==> config.mk <==
export PLATFORM = ihp-sg13g2
export DESIGN_NAME = prog_loader_flat
export DESIGN_NICKNAME = d
export VERILOG_FILES = /design/src/rtl/prog_loader_pkg.sv /design/src/rtl/prog_loader_if.sv /design/src/rtl/prog_loader_checksum.sv /design/src/rtl/prog_loader.sv /design/src/flat_wrapper.sv
export SDC_FILE = /design/constraint.sdc
export NUM_CORES = 1
export LEC_CHECK = 0
export BUFFER_PORTS_ARGS = -buffer_cell sg13g2_buf_2
export CAP_MARGIN = 20
export CORE_MARGIN = 22
export CORE_UTILIZATION = 26
export CTS_BUF_LIST = sg13g2_buf_8
export DETAILED_ROUTE_END_ITERATION = 12
export HOLD_SLACK_MARGIN = 0.06
export PLACE_DENSITY = 0.48
export SYNTH_ARGS = -nofsm -noshare
export SYNTH_HDL_FRONTEND = slang
export SYNTH_SLANG_ARGS = --single-unit
==> constraint.sdc <==
create_clock -name clk -period 1.5 [get_ports clk]
set_input_delay 0.375 -clock clk [delete_from_list [all_inputs] [get_ports clk]]
set_output_delay 0.375 -clock clk [all_outputs]
set_load 0.1 [all_outputs]
==> src/rtl/prog_loader_pkg.sv <==
// Shared widths and state codes for the instruction-memory program loader.
package prog_loader_pkg;

  localparam int unsigned LD_W     = 4;
  localparam int unsigned LD_DW    = 8;
  localparam int unsigned LD_DEPTH = 1 << LD_W;

  typedef enum logic [1:0] {
    LD_IDLE  = 2'd0,
    LD_LOAD  = 2'd1,
    LD_CHECK = 2'd2,
    LD_FIN   = 2'd3
  } ld_state_e;

endpackage

==> src/rtl/prog_loader_if.sv <==
// Byte stream in (valid/ready) and instruction RAM write port of the loader.
interface prog_loader_if
  import prog_loader_pkg::*;
#(
  parameter int unsigned W  = LD_W,
  parameter int unsigned DW = LD_DW
) ();

  logic          in_valid;
  logic [DW-1:0] in_data;
  logic          in_ready;
  logic          mem_we;
  logic [W-1:0]  mem_adrs;
  logic [DW-1:0] mem_dat;

  // Host / serial front end: produces the stream, observes the RAM writes.
  modport master (
    output in_valid,
    output in_data,
    input  in_ready,
    input  mem_we,
    input  mem_adrs,
    input  mem_dat
  );

  // Loader: consumes the stream, drives the RAM write port.
  modport slave (
    input  in_valid,
    input  in_data,
    output in_ready,
    output mem_we,
    output mem_adrs,
    output mem_dat
  );

endinterface

==> src/rtl/prog_loader_checksum.sv <==
// DW-bit running sum of the loaded words; only built with LOADER_CHECKSUM_EN.
// sum_zero_c reports whether adding din to the current sum gives zero.
`ifdef LOADER_CHECKSUM_EN
module prog_loader_checksum
  import prog_loader_pkg::*;
#(
  parameter int unsigned DW = LD_DW
) (
  input  logic          clk,
  input  logic          reset,
  input  logic          clr,
  input  logic          add,
  input  logic [DW-1:0] din,
  output logic          sum_zero_c
);

  logic [DW-1:0] acc_q;
  logic [DW-1:0] acc_d;

  // Next accumulator value: clear wins over add.
  always_comb begin
    acc_d = acc_q;
    if (clr) begin
      acc_d = '0;
    end else if (add) begin
      acc_d = DW'(acc_q + din);
    end
  end

  // Accumulator register.
  always_ff @(posedge clk) begin
    if (reset) begin
      acc_q <= '0;
    end else begin
      acc_q <= acc_d;
    end
  end

  assign sum_zero_c = (DW'(acc_q + din) == '0);

endmodule
`endif

==> src/rtl/prog_loader.sv <==
// Program loader: writes a DEPTH-word byte stream into instruction RAM from
// address 0 and holds the CPU while doing so. Build option LOADER_CHECKSUM_EN
// adds a trailing checksum byte that must bring the word sum to zero.
module prog_loader
  import prog_loader_pkg::*;
#(
  parameter int unsigned W  = LD_W,
  parameter int unsigned DW = LD_DW
) (
  input  logic          clk,
  input  logic          reset,
  input  logic          start,
  prog_loader_if.slave  bus,
  output logic          cpu_hold,
  output logic          busy,
  output logic          done,
  output logic          err
);

  localparam int unsigned DEPTH = 1 << W;
  localparam logic [W-1:0] LAST_ADRS = W'(DEPTH - 1);

  ld_state_e     state_q,    state_d;
  logic [W-1:0]  cnt_q,      cnt_d;
  logic          in_ready_q, in_ready_d;
  logic          mem_we_q,   mem_we_d;
  logic [W-1:0]  mem_adrs_q, mem_adrs_d;
  logic [DW-1:0] mem_dat_q,  mem_dat_d;
  logic          cpu_hold_q, cpu_hold_d;
  logic          busy_q,     busy_d;
  logic          done_q,     done_d;
  logic          xfer_c;

  assign xfer_c = bus.in_valid & in_ready_q;

`ifdef LOADER_CHECKSUM_EN
  logic err_q, err_d;
  logic ck_clr_c, ck_add_c, ck_zero_c;

  prog_loader_checksum #(.DW(DW)) u_checksum (
    .clk        (clk),
    .reset      (reset),
    .clr        (ck_clr_c),
    .add        (ck_add_c),
    .din        (bus.in_data),
    .sum_zero_c (ck_zero_c)
  );
`endif

  // Next state, counter and registered output values.
  always_comb begin
    state_d    = state_q;
    cnt_d      = cnt_q;
    in_ready_d = in_ready_q;
    mem_we_d   = 1'b0;
    mem_adrs_d = mem_adrs_q;
    mem_dat_d  = mem_dat_q;
    cpu_hold_d = cpu_hold_q;
    busy_d     = busy_q;
    done_d     = 1'b0;
`ifdef LOADER_CHECKSUM_EN
    err_d      = err_q;
    ck_clr_c   = 1'b0;
    ck_add_c   = 1'b0;
`endif

    unique case (state_q)
      LD_IDLE: begin
        if (start) begin
          state_d    = LD_LOAD;
          cnt_d      = '0;
          in_ready_d = 1'b1;
          cpu_hold_d = 1'b1;
          busy_d     = 1'b1;
`ifdef LOADER_CHECKSUM_EN
          err_d      = 1'b0;
          ck_clr_c   = 1'b1;
`endif
        end
      end

      LD_LOAD: begin
        if (xfer_c) begin
          mem_we_d   = 1'b1;
          mem_adrs_d = cnt_q;
          mem_dat_d  = bus.in_data;
          cnt_d      = cnt_q + W'(1);
`ifdef LOADER_CHECKSUM_EN
          ck_add_c   = 1'b1;
`endif
          if (cnt_q == LAST_ADRS) begin
`ifdef LOADER_CHECKSUM_EN
            // Stay ready for the checksum byte.
            state_d    = LD_CHECK;
`else
            state_d    = LD_FIN;
            in_ready_d = 1'b0;
`endif
          end
        end
      end

`ifdef LOADER_CHECKSUM_EN
      LD_CHECK: begin
        if (xfer_c) begin
          in_ready_d = 1'b0;
          if (ck_zero_c) begin
            state_d = LD_FIN;
          end else begin
            // Bad image: keep the CPU held, flag it and go idle.
            state_d = LD_IDLE;
            err_d   = 1'b1;
            busy_d  = 1'b0;
          end
        end
      end
`endif

      LD_FIN: begin
        state_d    = LD_IDLE;
        done_d     = 1'b1;
        cpu_hold_d = 1'b0;
        busy_d     = 1'b0;
      end

      default: begin
        state_d = LD_IDLE;
      end
    endcase
  end

  // State and output registers.
  always_ff @(posedge clk) begin
    if (reset) begin
      state_q    <= LD_IDLE;
      cnt_q      <= '0;
      in_ready_q <= 1'b0;
      mem_we_q   <= 1'b0;
      mem_adrs_q <= '0;
      mem_dat_q  <= '0;
      cpu_hold_q <= 1'b0;
      busy_q     <= 1'b0;
      done_q     <= 1'b0;
    end else begin
      state_q    <= state_d;
      cnt_q      <= cnt_d;
      in_ready_q <= in_ready_d;
      mem_we_q   <= mem_we_d;
      mem_adrs_q <= mem_adrs_d;
      mem_dat_q  <= mem_dat_d;
      cpu_hold_q <= cpu_hold_d;
      busy_q     <= busy_d;
      done_q     <= done_d;
    end
  end

`ifdef LOADER_CHECKSUM_EN
  // Sticky checksum error flag.
  always_ff @(posedge clk) begin
    if (reset) begin
      err_q <= 1'b0;
    end else begin
      err_q <= err_d;
    end
  end

  assign err = err_q;
`else
  assign err = 1'b0;
`endif

  assign bus.in_ready = in_ready_q;
  assign bus.mem_we   = mem_we_q;
  assign bus.mem_adrs = mem_adrs_q;
  assign bus.mem_dat  = mem_dat_q;
  assign cpu_hold     = cpu_hold_q;
  assign busy         = busy_q;
  assign done         = done_q;

endmodule

==> src/flat_wrapper.sv <==
// flat-port wrapper written by rule: the top's interface ports become plain ports
module prog_loader_flat import prog_loader_pkg::*;
#(
  parameter int unsigned W  = LD_W,
  parameter int unsigned DW = LD_DW
)
  (clk, reset, start, cpu_hold, busy, done, err, bus_in_valid, bus_in_data, bus_in_ready, bus_mem_we, bus_mem_adrs, bus_mem_dat);
  prog_loader_if #(.W(W), .DW(DW)) bus_i ();
  input  logic clk;
  input  logic reset;
  input  logic start;
  output logic cpu_hold;
  output logic busy;
  output logic done;
  output logic err;
  input wire logic [$bits(bus_i.in_valid)-1:0] bus_in_valid;
  input wire logic [$bits(bus_i.in_data)-1:0] bus_in_data;
  output wire logic [$bits(bus_i.in_ready)-1:0] bus_in_ready;
  output wire logic [$bits(bus_i.mem_we)-1:0] bus_mem_we;
  output wire logic [$bits(bus_i.mem_adrs)-1:0] bus_mem_adrs;
  output wire logic [$bits(bus_i.mem_dat)-1:0] bus_mem_dat;
  assign bus_i.in_valid = bus_in_valid;
  assign bus_i.in_data = bus_in_data;
  assign bus_in_ready = bus_i.in_ready;
  assign bus_mem_we = bus_i.mem_we;
  assign bus_mem_adrs = bus_i.mem_adrs;
  assign bus_mem_dat = bus_i.mem_dat;
  prog_loader #(.W(W), .DW(DW)) u_core (.clk(clk), .reset(reset), .start(start), .bus(bus_i), .cpu_hold(cpu_hold), .busy(busy), .done(done), .err(err));
endmodule
### After elaboration in Yosys (flattened, before gate mapping)

Cells that the tools add are included.

* word-level logic and storage cells: 40
* register bits: 22
* output and inout port bits: 18

* add/sub/neg operators: 1
* reduce and logical (&&, ||, !) cells: 9
* mux-type cells: 14
* equality and inequality tests: 6
* bitwise logic cells: 2

Operator list (number)
* $mux 4: 2
* $pmux 4 s2: 1
* $mux 2: 3
* $reduce_and 3->1: 2
* $mux 1: 5
* $add 4x1->4 const B: 1
* $eq 4x4->1 const B: 1
* $ne 2x1->1 const B: 2
* $pmux 1 s2: 2
* $pmux 2 s2: 1
* $reduce_and 2->1: 2
* $reduce_and 4->1: 1
* $reduce_bool 2->1: 2
* $eq 2x1->1 const B: 1
* $eq 2x2->1 const B: 1
* $logic_not 2->1: 1
* $ne 2x2->1 const B: 1
* $reduce_or 2->1: 1
* $and 1x1->1: 1
* $not 1->1: 1

### Depth between registers and ports, before layout

Gate-level depths: netlist of run 1.

* depth after elaboration: 4
* depth in mapped cells: 6
* mapped depth without buffers: 4

### Least setup slack after synthesis of run 1

No wires, ideal clock.

* kind: reg2out
* from: register u_core.cpu_hold_q (netlist: u_core.cpu_hold)
* to: output port cpu_hold
* stages on the path, launching flop included: 2
* path slack: 243 ps
* arrival: 882 ps
* required time: 1125 ps
* path through: dfrbpq_1 > buf_1

RTL lines
* start: declaration: line prog_loader.sv:29 `logic cpu_hold_q, cpu_hold_d;`
* start signal: assignment: line prog_loader.sv:151 `cpu_hold_q <= cpu_hold_d;`
* end: declaration: line flat_wrapper.sv:12 `output logic cpu_hold;`

No word-level cell between the ends.

### Worst setup path in the final report of run 1

* from: register u_core.state_q[0]
* to: register u_core.mem_dat_q[2] (netlist: u_core.bus.mem_dat[2])

* longest elaborated chain between the ends: 2

RTL lines
* start: declaration: line prog_loader.sv:23 `ld_state_e state_q, state_d;`
* start signal: assignment: line prog_loader.sv:145 `state_q <= state_d;`
* $eq 2x1->1: line prog_loader.sv:67 `unique case (state_q)`
* $reduce_and 2->1 (no line)
* end signal: assignment: line prog_loader.sv:150 `mem_dat_q <= mem_dat_d;`
* end: declaration: line prog_loader.sv:28 `logic [DW-1:0] mem_dat_q, mem_dat_d;`

No other way between the ends.
A chain may end at the register's enable or synchronous reset.

==> summary.md, run 1 <==
| Metric | Value |
|---|---|
| Worst hold stages | 2 |
| Die Y | between 100 and 150 um |
| Antenna violations before repair | 0 |
| RSZ-0062 raised after global routing | no |
| Post-synth top area cell | dfrbpq_1 |
| Slowest stage delay, CP | about 290 ps |
| Worst-Skew Late Latency | around 140 ps |
| Worst-path fanout max | 8 |
| Reg2reg path depth | 5 |
| TritonCTS buffer count | 5 |
| Max-cap violation count | 0 |
| Mux share of post-synthesis cell area | 0 |
| Total core area | 6985 um^2 |
| Clock transition at the registers of the reported paths | 30 ps |
| Number of global-route vias before repair | between 800 and 900 |
| Reg-to-Reg End | u_core.bus.mem_dat[2] |
| Fmax | 0.9087 GHz |
| Pins over their fanout limit | 0 |
| Power Density | 563.9 nW/um^2 |
| Arr. time, crit path | 1120 ps |
| Largest net degree at the start of global routing | 9 |
| Initial DRC count | 24 |
| Element type at the critical path end | register |
| DRC | 0 |
| Synth area leaders | dfrbpq_1, nand2_1, a21oi_1 |
| Post-CTS sizing | 0 |
| YS warnings | 1 |
| End-of-flow core utilization | 0.3304 |
| Hold endpoint | u_core.bus.mem_dat[5] |
| Worst Setup Path Type | reg2reg |
| Final Non-Filler Cells | between 150 and 200 |
| Bufs and invs on worst path | 1 |
| Share of cells above drive strength 1 | 0.2250 |
| Clock sinks | 22 |
| Simple-gate area share of the yosys netlist | 0.2069 |
| CTS tree | done |
| Via density | approximately 5 |
| Largest family of logic cells by synthesized area | simple AND/OR/NAND/NOR gates |
| Synth Area per Inst | roughly 18 um^2 |
| Critical-path cell list | nor2b_2, nand3_1, buf_1, nand2_1, a21oi_1 |
| Final hold slack | slightly below 300 ps |
| Die Area | about 16000 um^2 |
| Detailed Place HPWL | roughly 2700 um |
| Grt ovf | 0 |
| Number of top-level pins | 30 |
| Crit path max-delay family | simple AND/OR/NAND/NOR gates |
| Post-route cell area | 2308 um^2 |
| Yosys reg bits | 22 |
| GP Congestion | 0.5088 |
| Root Buffer | buf_8 |
| First-pass GRT wire length | 5263 um |
| Input/output buffers | 28 |
| Min cycle time layout | between 1000 and 1500 ps |
| CTS Buffer Depth | 2 |
| Post-DP Area | 2179 um^2 |
| H-tree depth | 2 |
| Least-Margin Pin Slew | around 300 ps |
| DRT Wirelength | 3345 um |
| Hold Fails Final Rpt | 0 |
| Die X | ~130 um |
| Drt wl/cell | around 21 um |
| Top cells by count, synth | nand2_1, dfrbpq_1, a21oi_1 |
| Row cnt | 22 |
| Via count | 799 |
| XOR/XNOR Fraction of Synth Area | 0.007882 |
| Worst EP required | approximately 1500 ps |
| Top FF cell, synth | dfrbpq_1 |
| CTS Hold Bufs | 0 |
| P_leak | between 200 and 300 nW |
| # Post-CTS Setup Buffers | 0 |
| GR Util All Layers | 0.03082 |
| R2R setup slack | 400 ps |
| Hold Startpoint | u_core.bus.mem_dat[5] |
| Post-route ant nets | 0 |
| Area growth, synth to finish | 25.32% |
| R2R Path Start | u_core.state_q[0] |
| CP startpoint kind | register |
| CP max-delay cell | nand3_1 |
| Top-area cell type share of the netlist area | 0.5852 |
| Sum Neg Setup Slack | 0 ps |
| Cell Area, Synth | 1842 um^2 |
| Period utilization | 0.7336 |
| Synth unique cells | 23 |
| Sequential fraction of the synthesis area | 0.5852 |
| Finish-stage setup viols | 0 |
| Count leader, synth | nand2_1 |
| Clock skew | 1.101 ps |
| VDD IR max | approximately 1100 uV |
| Post-synthesis compound-gate area fraction | 0.1163 |
| Antenna cell count | 0 |
| Tap cells | 0 |
| HP Class | reg2reg |
| Max-slew violations | 0 |
| Worst rel slew slack | 0.8803 |
| Pre-antenna DRT Iters | 4 |
| Nets | between 150 and 200 |
| Outcome | finished clean |
| Starting Density | 0.2636 |
| Cells after synthesis | ~110 |
| Placed cells | around 150 |
worst min-delay path: stages, from the launching register on:
cell,delay (ps)
dfrbpq_1,170
nand2_1,40
a21oi_1,50
layout by cell type, fill, tap and decap left out, drive strengths merged:
cell type and instances:
buf 39, nand2 25, dfrbpq 22, tiehi 22, a21oi 18, inv 7, nor3 5, nand3 4
o21ai 4, nor2 3, nand4 2, nor2b 2, and3 1, a221oi 1, nor4 1, and2 1
xor2 1, nand2b 1, tielo 1
logic make-up (layout without fill, tap and decap cells):
group,after synthesis,in the layout
flops,22,22
compound gates,23,23
xor+xnor,1,1
buf+inv,12,46
other cells,2,23
simple gates,45,45
state kept, by name, summed over array words and instances (netlist names):
register             flops
u_core.bus.in_ready      1
u_core.bus.mem_adrs      4
u_core.bus.mem_dat       8
u_core.bus.mem_we        1
u_core.cnt_q             4
u_core.cpu_hold          1
u_core.done              1
u_core.state_q           2
per-stage QoR:
stage	power [W]	setup slack (ps)
after detailed placement	0.0009138	333.2
after floorplan	0.0008922	242.8
after global routing	0.001346	270.9
after CTS	0.001318	381.9
after global placement	0.0009128	350.4
final	0.001302	399.6
routing by layer:
| metal | global-route usage | vias to the layer above | wire length, um |
|---|---|---|---|
| Metal5 | 0 | - | 0 |
| Metal4 | 0 | 0 | 20 |
| Metal3 | 0.05312 | 7 | 1667 |
| Metal2 | 0.07249 | 340 | 1657 |
| Metal1 | - | 452 | - |
worst max-delay path by stage:
stage,from,to,slack (ps),cells past startpoint
2_1_floorplan,u_core.cpu_hold,cpu_hold,240,1
3_3_place_gp,bus_in_valid,u_core.bus.mem_dat[0],350,5
3_5_place_dp,bus_in_valid,u_core.bus.mem_dat[1],330,5
4_1_cts,u_core.state_q[0],u_core.bus.mem_dat[1],380,5
5_1_grt,u_core.state_q[0],u_core.bus.mem_adrs[1],270,5
6_report,u_core.state_q[0],u_core.bus.mem_dat[2],400,5
layout make-up:
class / instances / area, um^2
inverter: 5 / 27.22
sequential: 22 / 1078
fill: 483 / 4678
tie: 23 / 166.9
clock inverter: 2 / 10.89
timing repair buffer: 34 / 297.6
clock buffer: 5 / 117.9
multi-input combinational: 69 / 609.6
power by group:
part / internal [W] / total [W] / switching, W
Combinational: 0.0000217 / 0.0000935 / 0.0000718
Sequential: 0.000807 / 0.000813 / 0.00000612
Clock: 0.000249 / 0.000395 / 0.000145
Total: 0.00108 / 0.00130 / 0.000223
(Power assumes the default switching activity.)
==> inputs of run 2 (changes only) <==
==> constraint.sdc (replaced) <==
create_clock -name clk -period 1.1 [get_ports clk]
set_input_delay 0.275 -clock clk [delete_from_list [all_inputs] [get_ports clk]]
set_output_delay 0.275 -clock clk [all_outputs]
set_load 0.1 [all_outputs]
==> run 2 against run 1 <==
  * Sequential share of layout area shrank 0.18 points
  * Cell count grew 0.63%
  * Setup slack lost 290 ps
  * Core utilization grew 0.13 points
  * Critical endpoint is now u_core.bus.mem_dat[1]
  * Largest cell class unchanged
==> summary.md, run 2 (synthesis gave the netlist of run 1 again) <==
| Metric | Value |
|---|---|
| Outcome | finished clean (unchanged) |
| Final Power | 0.001782 W (was 0.001302 W) |
| Drt wl/cell | 20.75 um (was 20.91 um) |
| Die X | 128.2 um (unchanged) |
| Post-route ant nets | 0 (unchanged) |
| RSZ-0062 raised after global routing | no (unchanged) |
| Switching share of power | 0.1743 (was 0.1711) |
| CP max-delay cell | dfrbpq_1 (was nand3_1) |
| Input/output buffers | 28 (unchanged) |
| Worst-Skew Late Latency | 140 ps (about the same) |
| Seq pwr share | 0.622 (was 0.625) |
| Least-Margin Pin Slew | 217.9 ps (was 300.2 ps) |
| Arr. time, crit path | 1010 ps (was 1120 ps) |
| Slowest stage delay, CP | 210 ps (was 290 ps) |
| Via density | 5.019 (was 4.994) |
| CTS tree | done (unchanged) |
| Initial DRC count | 19 (was 24) |
| Comb power frac | 0.072 (about the same) |
| Element type at the critical path end | register (unchanged) |
| Post-route cell area | 2317 um^2 (was 2308 um^2) |
| Row cnt | 22 (unchanged) |
| Die Area | 16430 um^2 (unchanged) |
| Largest register FFs | 8 (unchanged) |
| Max-slew violations | 0 (unchanged) |
| # Post-CTS Setup Buffers | 0 (unchanged) |
| Worst-path fanout max | 8 (unchanged) |
| CTS Hold Bufs | 0 (unchanged) |
| Clock sinks | 22 (unchanged) |
| Clock transition at the registers of the reported paths | 30 ps (about the same) |
| Int Power | 0.001471 W (was 0.001079 W) |
| Most frequent standard cell in the layout excluding fill and tap cells | buf_2 (unchanged) |
| Number of global-route vias before repair | 836 (was 847) |
| Power share of the clock group | 0.306 (was 0.303) |
| Hold Fails Final Rpt | 0 (unchanged) |
| Fmax | 1.005 GHz (was 0.9087 GHz) |
| Switching power | 0.0003107 W (was 0.0002227 W) |
| Worst rel slew slack | 0.9131 (was 0.8803) |
| Detailed Place HPWL | 2658 um (was 2742 um) |
| Nets | 173 (was 172) |
| Min cycle time layout | 995.4 ps (was 1100 ps) |
| First-pass GRT wire length | 5162 um (was 5263 um) |
| Largest net degree at the start of global routing | 9 (unchanged) |
| Period utilization | 0.9049 (was 0.7336) |
| Area growth, synth to finish | 25.81% (was 25.32%) |
| Share of cells above drive strength 1 | 0.2298 (was 0.2250) |
| CTS Buffer Depth | 2 (unchanged) |
| Post-CTS sizing | 0 (unchanged) |
| CP startpoint kind | register (unchanged) |
| P_leak | 295.8 nW (was 297.2 nW) |
| VDD IR max | 6250 uV (was 1069 uV) |
| Pins over their fanout limit | 0 (unchanged) |
| Grt ovf | 0 (unchanged) |
| Max-cap violation count | 0 (unchanged) |
| Post-DP Area | 2181 um^2 (was 2179 um^2) |
| Sum Neg Setup Slack | 0 ps (unchanged) |
| Most frequent cells in the layout | buf_2, nand2_1, dfrbpq_1, tiehi, a21oi_1 (unchanged) |
| Tap cells | 0 (unchanged) |
| Power Density | 769.3 nW/um^2 (was 563.9 nW/um^2) |
| Bufs and invs on worst path | 1 (unchanged) |
| Number of top-level pins | 30 (unchanged) |
| Root Buffer | buf_8 (unchanged) |
| Via count | 808 (was 799) |
| GR Util All Layers | 0.03038 (was 0.03082) |
| Antenna cell count | 0 (unchanged) |
| Starting Density | 0.2636 (unchanged) |
| HP Class | reg2reg (unchanged) |
| TritonCTS buffer count | 5 (unchanged) |
| H-tree depth | 2 (unchanged) |
| GP Congestion | 0.5007 (was 0.5088) |
| Pre-antenna DRT Iters | 4 (unchanged) |
| Antenna violations before repair | 0 (unchanged) |
| Placed cells | 153 (unchanged) |
| Number of fill cells in the layout | 480 (was 483) |
| Worst Setup Path Type | reg2reg (unchanged) |
| Finish-stage setup viols | 0 (unchanged) |
| Total core area | 6985 um^2 (unchanged) |
| DRT Wirelength | 3340 um (was 3345 um) |
| Clock skew | 1.366 ps (was 1.101 ps) |
| Die Y | 128.2 um (unchanged) |
| Crit path max-delay family | simple AND/OR/NAND/NOR gates (unchanged) |
| Worst EP required | 1110 ps (was 1520 ps) |
| DRC | 0 (unchanged) |
| Critical-path cell list | nor2b_2, and3_2, buf_2, nand2_1, a21oi_1 (was nor2b_2, nand3_1, buf_1, nand2_1, a21oi_1) |
| Final Non-Filler Cells | 161 (was 160) |
==> run 2: per-layer routing <==
metal,GRT usage,part of all wire,vias up,routed length [um]
Metal2,0.07041,0.49,348,1650
Metal3,0.05312,0.50,4,1662
Metal1,-,-,456,-
Metal4,0,0.0078,0,26
Metal5,0,0,-,0
==> run 2: per-stage QoR <==
stage	hold WS (ps)	utilization	worst slack, ps
CTS	294.4	0.3306	87.91
floorplan	284.5	-	24.84
global route	307.4	0.3317	5.358
detailed placement	289.2	0.3122	102.2
finish	292.9	0.3317	104.6
global placement	287.5	0.3122	121.3
==> run 2: final cells by class <==
class / instances / area (um^2) / share of cell area
Clock buffer: 5 / 117.9 / 0.05090
Sequential cell: 22 / 1078 / 0.4652
Timing Repair Buffer: 35 / 306.6 / 0.1323
Multi-Input combinational cell: 69 / 609.6 / 0.2631
Clock inverter: 2 / 10.89 / 0.004699
Inverter: 5 / 27.22 / 0.01175
Tie cell: 23 / 166.9 / 0.07204
==> run 2: final timing paths <==
kind                           from                     end  slack (ps)  cells after the start
max               u_core.state_q[0]   u_core.bus.mem_dat[1]         100                      5
max reg2reg       u_core.state_q[0]   u_core.bus.mem_dat[1]         100                      5
min          u_core.bus.mem_adrs[2]  u_core.bus.mem_adrs[2]         290                      2
min reg2reg  u_core.bus.mem_adrs[2]  u_core.bus.mem_adrs[2]         290                      2
==> run 2: worst register-to-register path: cells and delay by family (launching register included) <==
kind | cells | stage delay (ps)
DFF | 1 | 210
AOI/OAI and AO/OA | 1 | 70
buffers and inverters | 1 | 140
and+or+nand+nor | 3 | 450
==> run 2: power groups by stage <==
stage	combinational [W]	clock [W]	sequential, W
after global routing	0.000137	0.000594	0.00111
after CTS	0.000128	0.000570	0.00111
after floorplan	0.0000611	0	0.00116
after detailed placement	0.000127	0	0.00112
after global placement	0.000127	0	0.00112
final	0.000128	0.000545	0.00111
==> inputs of run 3 (changes only) <==
--- a/config.mk
+++ b/config.mk
@@ -7,7 +7,6 @@
 export LEC_CHECK = 0
 export BUFFER_PORTS_ARGS = -buffer_cell sg13g2_buf_2
 export CAP_MARGIN = 20
-export CORE_MARGIN = 22
 export CORE_UTILIZATION = 26
 export CTS_BUF_LIST = sg13g2_buf_8
 export DETAILED_ROUTE_END_ITERATION = 12
==> run 3 against run 2 <==
  * Cell area grew 0.94%
  * Largest power group unchanged
  * Wire length shrank 3.3%
  * Critical path depth is the same
  * Via count shrank 2.8%
  * First-iteration DRC count grew to 3.8 times the previous value
  * Register-to-register slack is essentially flat
  * Global-route usage grew 0.37 points
  * Setup slack lost 6.5 ps
  * Hold slack lost 0.76 ps
  * Sequential share of layout area shrank 0.43 points
==> summary.md, run 3 (synthesis gave the netlist of run 1 again) <==
| Metric | Value |
|---|---|
| Reg-to-Reg End | u_core.bus.mem_dat[4] (was u_core.bus.mem_dat[1]) |
| Reg2reg path depth | 5 (unchanged) |
| Via density | 4.816 (was 5.019) |
| R2R Path Start | u_core.state_q[0] (unchanged) |
| GP Congestion | 0.4520 (was 0.5007) |
| Root Buffer | buf_8 (unchanged) |
| GR Util All Layers | 0.03406 (was 0.03038) |
| Fmax | 0.9981 GHz (was 1.005 GHz) |
| Die Y | 119.2 um (was 128.2 um) |
| Die Area | 14200 um^2 (was 16430 um^2) |
| Power Density | 764.4 nW/um^2 (was 769.3 nW/um^2) |
| Critical-path cell list | nor2b_2, and3_2, buf_4, nand2_1, a21oi_1 (was nor2b_2, and3_2, buf_2, nand2_1, a21oi_1) |
| Grt ovf | 0 (unchanged) |
| Multi-input gate area | 609.6 um^2 (unchanged) |
| CP startpoint kind | register (unchanged) |
| Hold Fails Final Rpt | 0 (unchanged) |
| Pre-antenna DRT Iters | 4 (unchanged) |
| Input/output buffers | 28 (unchanged) |
| P_leak | 273.7 nW (was 295.8 nW) |
| Antenna violations before repair | 0 (unchanged) |
| Starting Density | 0.2778 (was 0.2636) |
| HP Class | reg2reg (unchanged) |
| Nets | 175 (was 173) |
| End-of-flow core utilization | 0.3528 (was 0.3317) |
| R2R setup slack | 100 ps (about the same) |
| Number of fill cells in the layout | 453 (was 480) |
| Hold endpoint | u_core.bus.mem_adrs[1] (was u_core.bus.mem_adrs[2]) |
| DRC | 0 (unchanged) |
| Final hold slack | 292.2 ps (was 292.9 ps) |
| Sum Neg Setup Slack | 0 ps (unchanged) |
| Detailed Place HPWL | 2566 um (was 2658 um) |
| Outcome | finished clean (unchanged) |
| Slowest stage delay, CP | 230 ps (was 210 ps) |
| Number of top-level pins | 30 (unchanged) |
| FF+latch area | 1078 um^2 (unchanged) |
| Least-Margin Pin Slew | 219.9 ps (was 217.9 ps) |
| Min cycle time layout | 1002 ps (was 995.4 ps) |
| Total core area | 6630 um^2 (was 6985 um^2) |
| Most frequent standard cell in the layout excluding fill and tap cells | buf_2 (unchanged) |
| Largest register FFs | 8 (unchanged) |
| # Post-CTS Setup Buffers | 0 (unchanged) |
| Clock skew | 1.006 ps (was 1.366 ps) |
| VDD IR max | 3773 uV (was 6250 uV) |
| Bufs and invs on worst path | 1 (unchanged) |
| CP max-delay cell | and3_2 (was dfrbpq_1) |
| Arr. time, crit path | 1020 ps (was 1010 ps) |
| Post-route cell area | 2339 um^2 (was 2317 um^2) |
| DRT Wirelength | 3230 um (was 3340 um) |
| Max-cap violation count | 0 (unchanged) |
| Pins over their fanout limit | 0 (unchanged) |
| Worst Setup Path Type | reg2reg (unchanged) |
| Worst rel slew slack | 0.9123 (was 0.9131) |
| Antenna cell count | 0 (unchanged) |
| Routed length on Metal3 | 1157 um (was 1662 um) |
| Crit path max-delay family | simple AND/OR/NAND/NOR gates (unchanged) |
| Drt wl/cell | 19.82 um (was 20.75 um) |
| RSZ-0062 raised after global routing | no (unchanged) |
| Post-route ant nets | 0 (unchanged) |
| Die X | 119.2 um (was 128.2 um) |
| Hold Startpoint | u_core.bus.mem_adrs[1] (was u_core.bus.mem_adrs[2]) |
| CTS tree | done (unchanged) |
| Period utilization | 0.9108 (was 0.9049) |
| Initial DRC count | 72 (was 19) |
| Worst-Skew Late Latency | 140 ps (about the same) |
| Number of global-route vias before repair | 795 (was 836) |
| Area growth, synth to finish | 26.99% (was 25.81%) |
| Element type at the critical path end | register (unchanged) |
| Post-DP Area | 2210 um^2 (was 2181 um^2) |
| First-pass GRT wire length | 5004 um (was 5162 um) |
| Via count | 785 (was 808) |
| Clock sinks | 22 (unchanged) |
| CTS Hold Bufs | 0 (unchanged) |
| DRT Metal2 WL | 2016 um (was 1650 um) |
| Most frequent cells in the layout | buf_2, nand2_1, dfrbpq_1, tiehi, a21oi_1 (unchanged) |
| Finish-stage setup viols | 0 (unchanged) |
| Final Power | 0.001788 W (was 0.001782 W) |
| Post-CTS sizing | 0 (unchanged) |
| Share of cells above drive strength 1 | 0.2331 (was 0.2298) |
| Metal4 WL | 57 um (was 26 um) |
| H-tree depth | 2 (unchanged) |
| CTS Buffer Depth | 2 (unchanged) |
| Worst hold stages | 2 (unchanged) |
| Clock transition at the registers of the reported paths | 30 ps (about the same) |
| Row cnt | 21 (was 22) |
| Worst-path fanout max | 8 (unchanged) |
| Tap cells | 0 (unchanged) |
| Largest net degree at the start of global routing | 9 (unchanged) |
| Max-slew violations | 0 (unchanged) |
| Worst EP required | 1120 ps (was 1110 ps) |
| TritonCTS buffer count | 5 (unchanged) |
==> run 3: worst max-delay path by stage <==
stage / start / endpoint / slack, ps / depth (start not counted)
6_report: u_core.state_q[0] / u_core.bus.mem_dat[4] / 100 / 5
5_1_grt: u_core.state_q[0] / u_core.bus.mem_dat[7] / 3 / 6
4_1_cts: u_core.state_q[0] / u_core.bus.mem_dat[4] / 80 / 5
3_5_place_dp: u_core.state_q[0] / u_core.bus.mem_dat[4] / 100 / 5
3_3_place_gp: u_core.state_q[0] / u_core.bus.mem_dat[1] / 130 / 5
2_1_floorplan: u_core.bus.in_ready / u_core.state_q[1] / 20 / 4
==> run 3: routing by layer <==
metal | part of all wire | global-route usage | up-vias
Metal1 | - | - | 460
Metal5 | 0 | 0 | -
Metal4 | 0.018 | 0 | 0
Metal3 | 0.36 | 0.04625 | 16
Metal2 | 0.62 | 0.09622 | 309
==> run 3: report_power, final <==
group	internal (W)	switching (W)
logic	0.0000313	0.0000986
clock network	0.000340	0.000208
registers	0.00110	0.00000797
==> run 3: worst reg2reg max path, stage by stage (launching register included) <==
cell	delay [ps]
dfrbpq_1	210
nor2b_2	170
and3_2	230
buf_4	140
nand2_1	60
a21oi_1	60
==> run 3: metrics by stage <==
step	std cells	setup WS (ps)
after floorplan	126	24.84
after global placement	156	127.1
after detailed placement	156	103.3
after CTS	163	82.40
after global routing	163	3.346
final	163	98.10
==> run 3: final cells by class <==
cell class	instances	area share
multi-input cells	69	0.2607
flip-flops and latches	22	0.4608
clock inverters	2	0.004655
clock buffers	5	0.05043
repair buffers	37	0.1404
inverters	5	0.01164
tie cells	23	0.07137
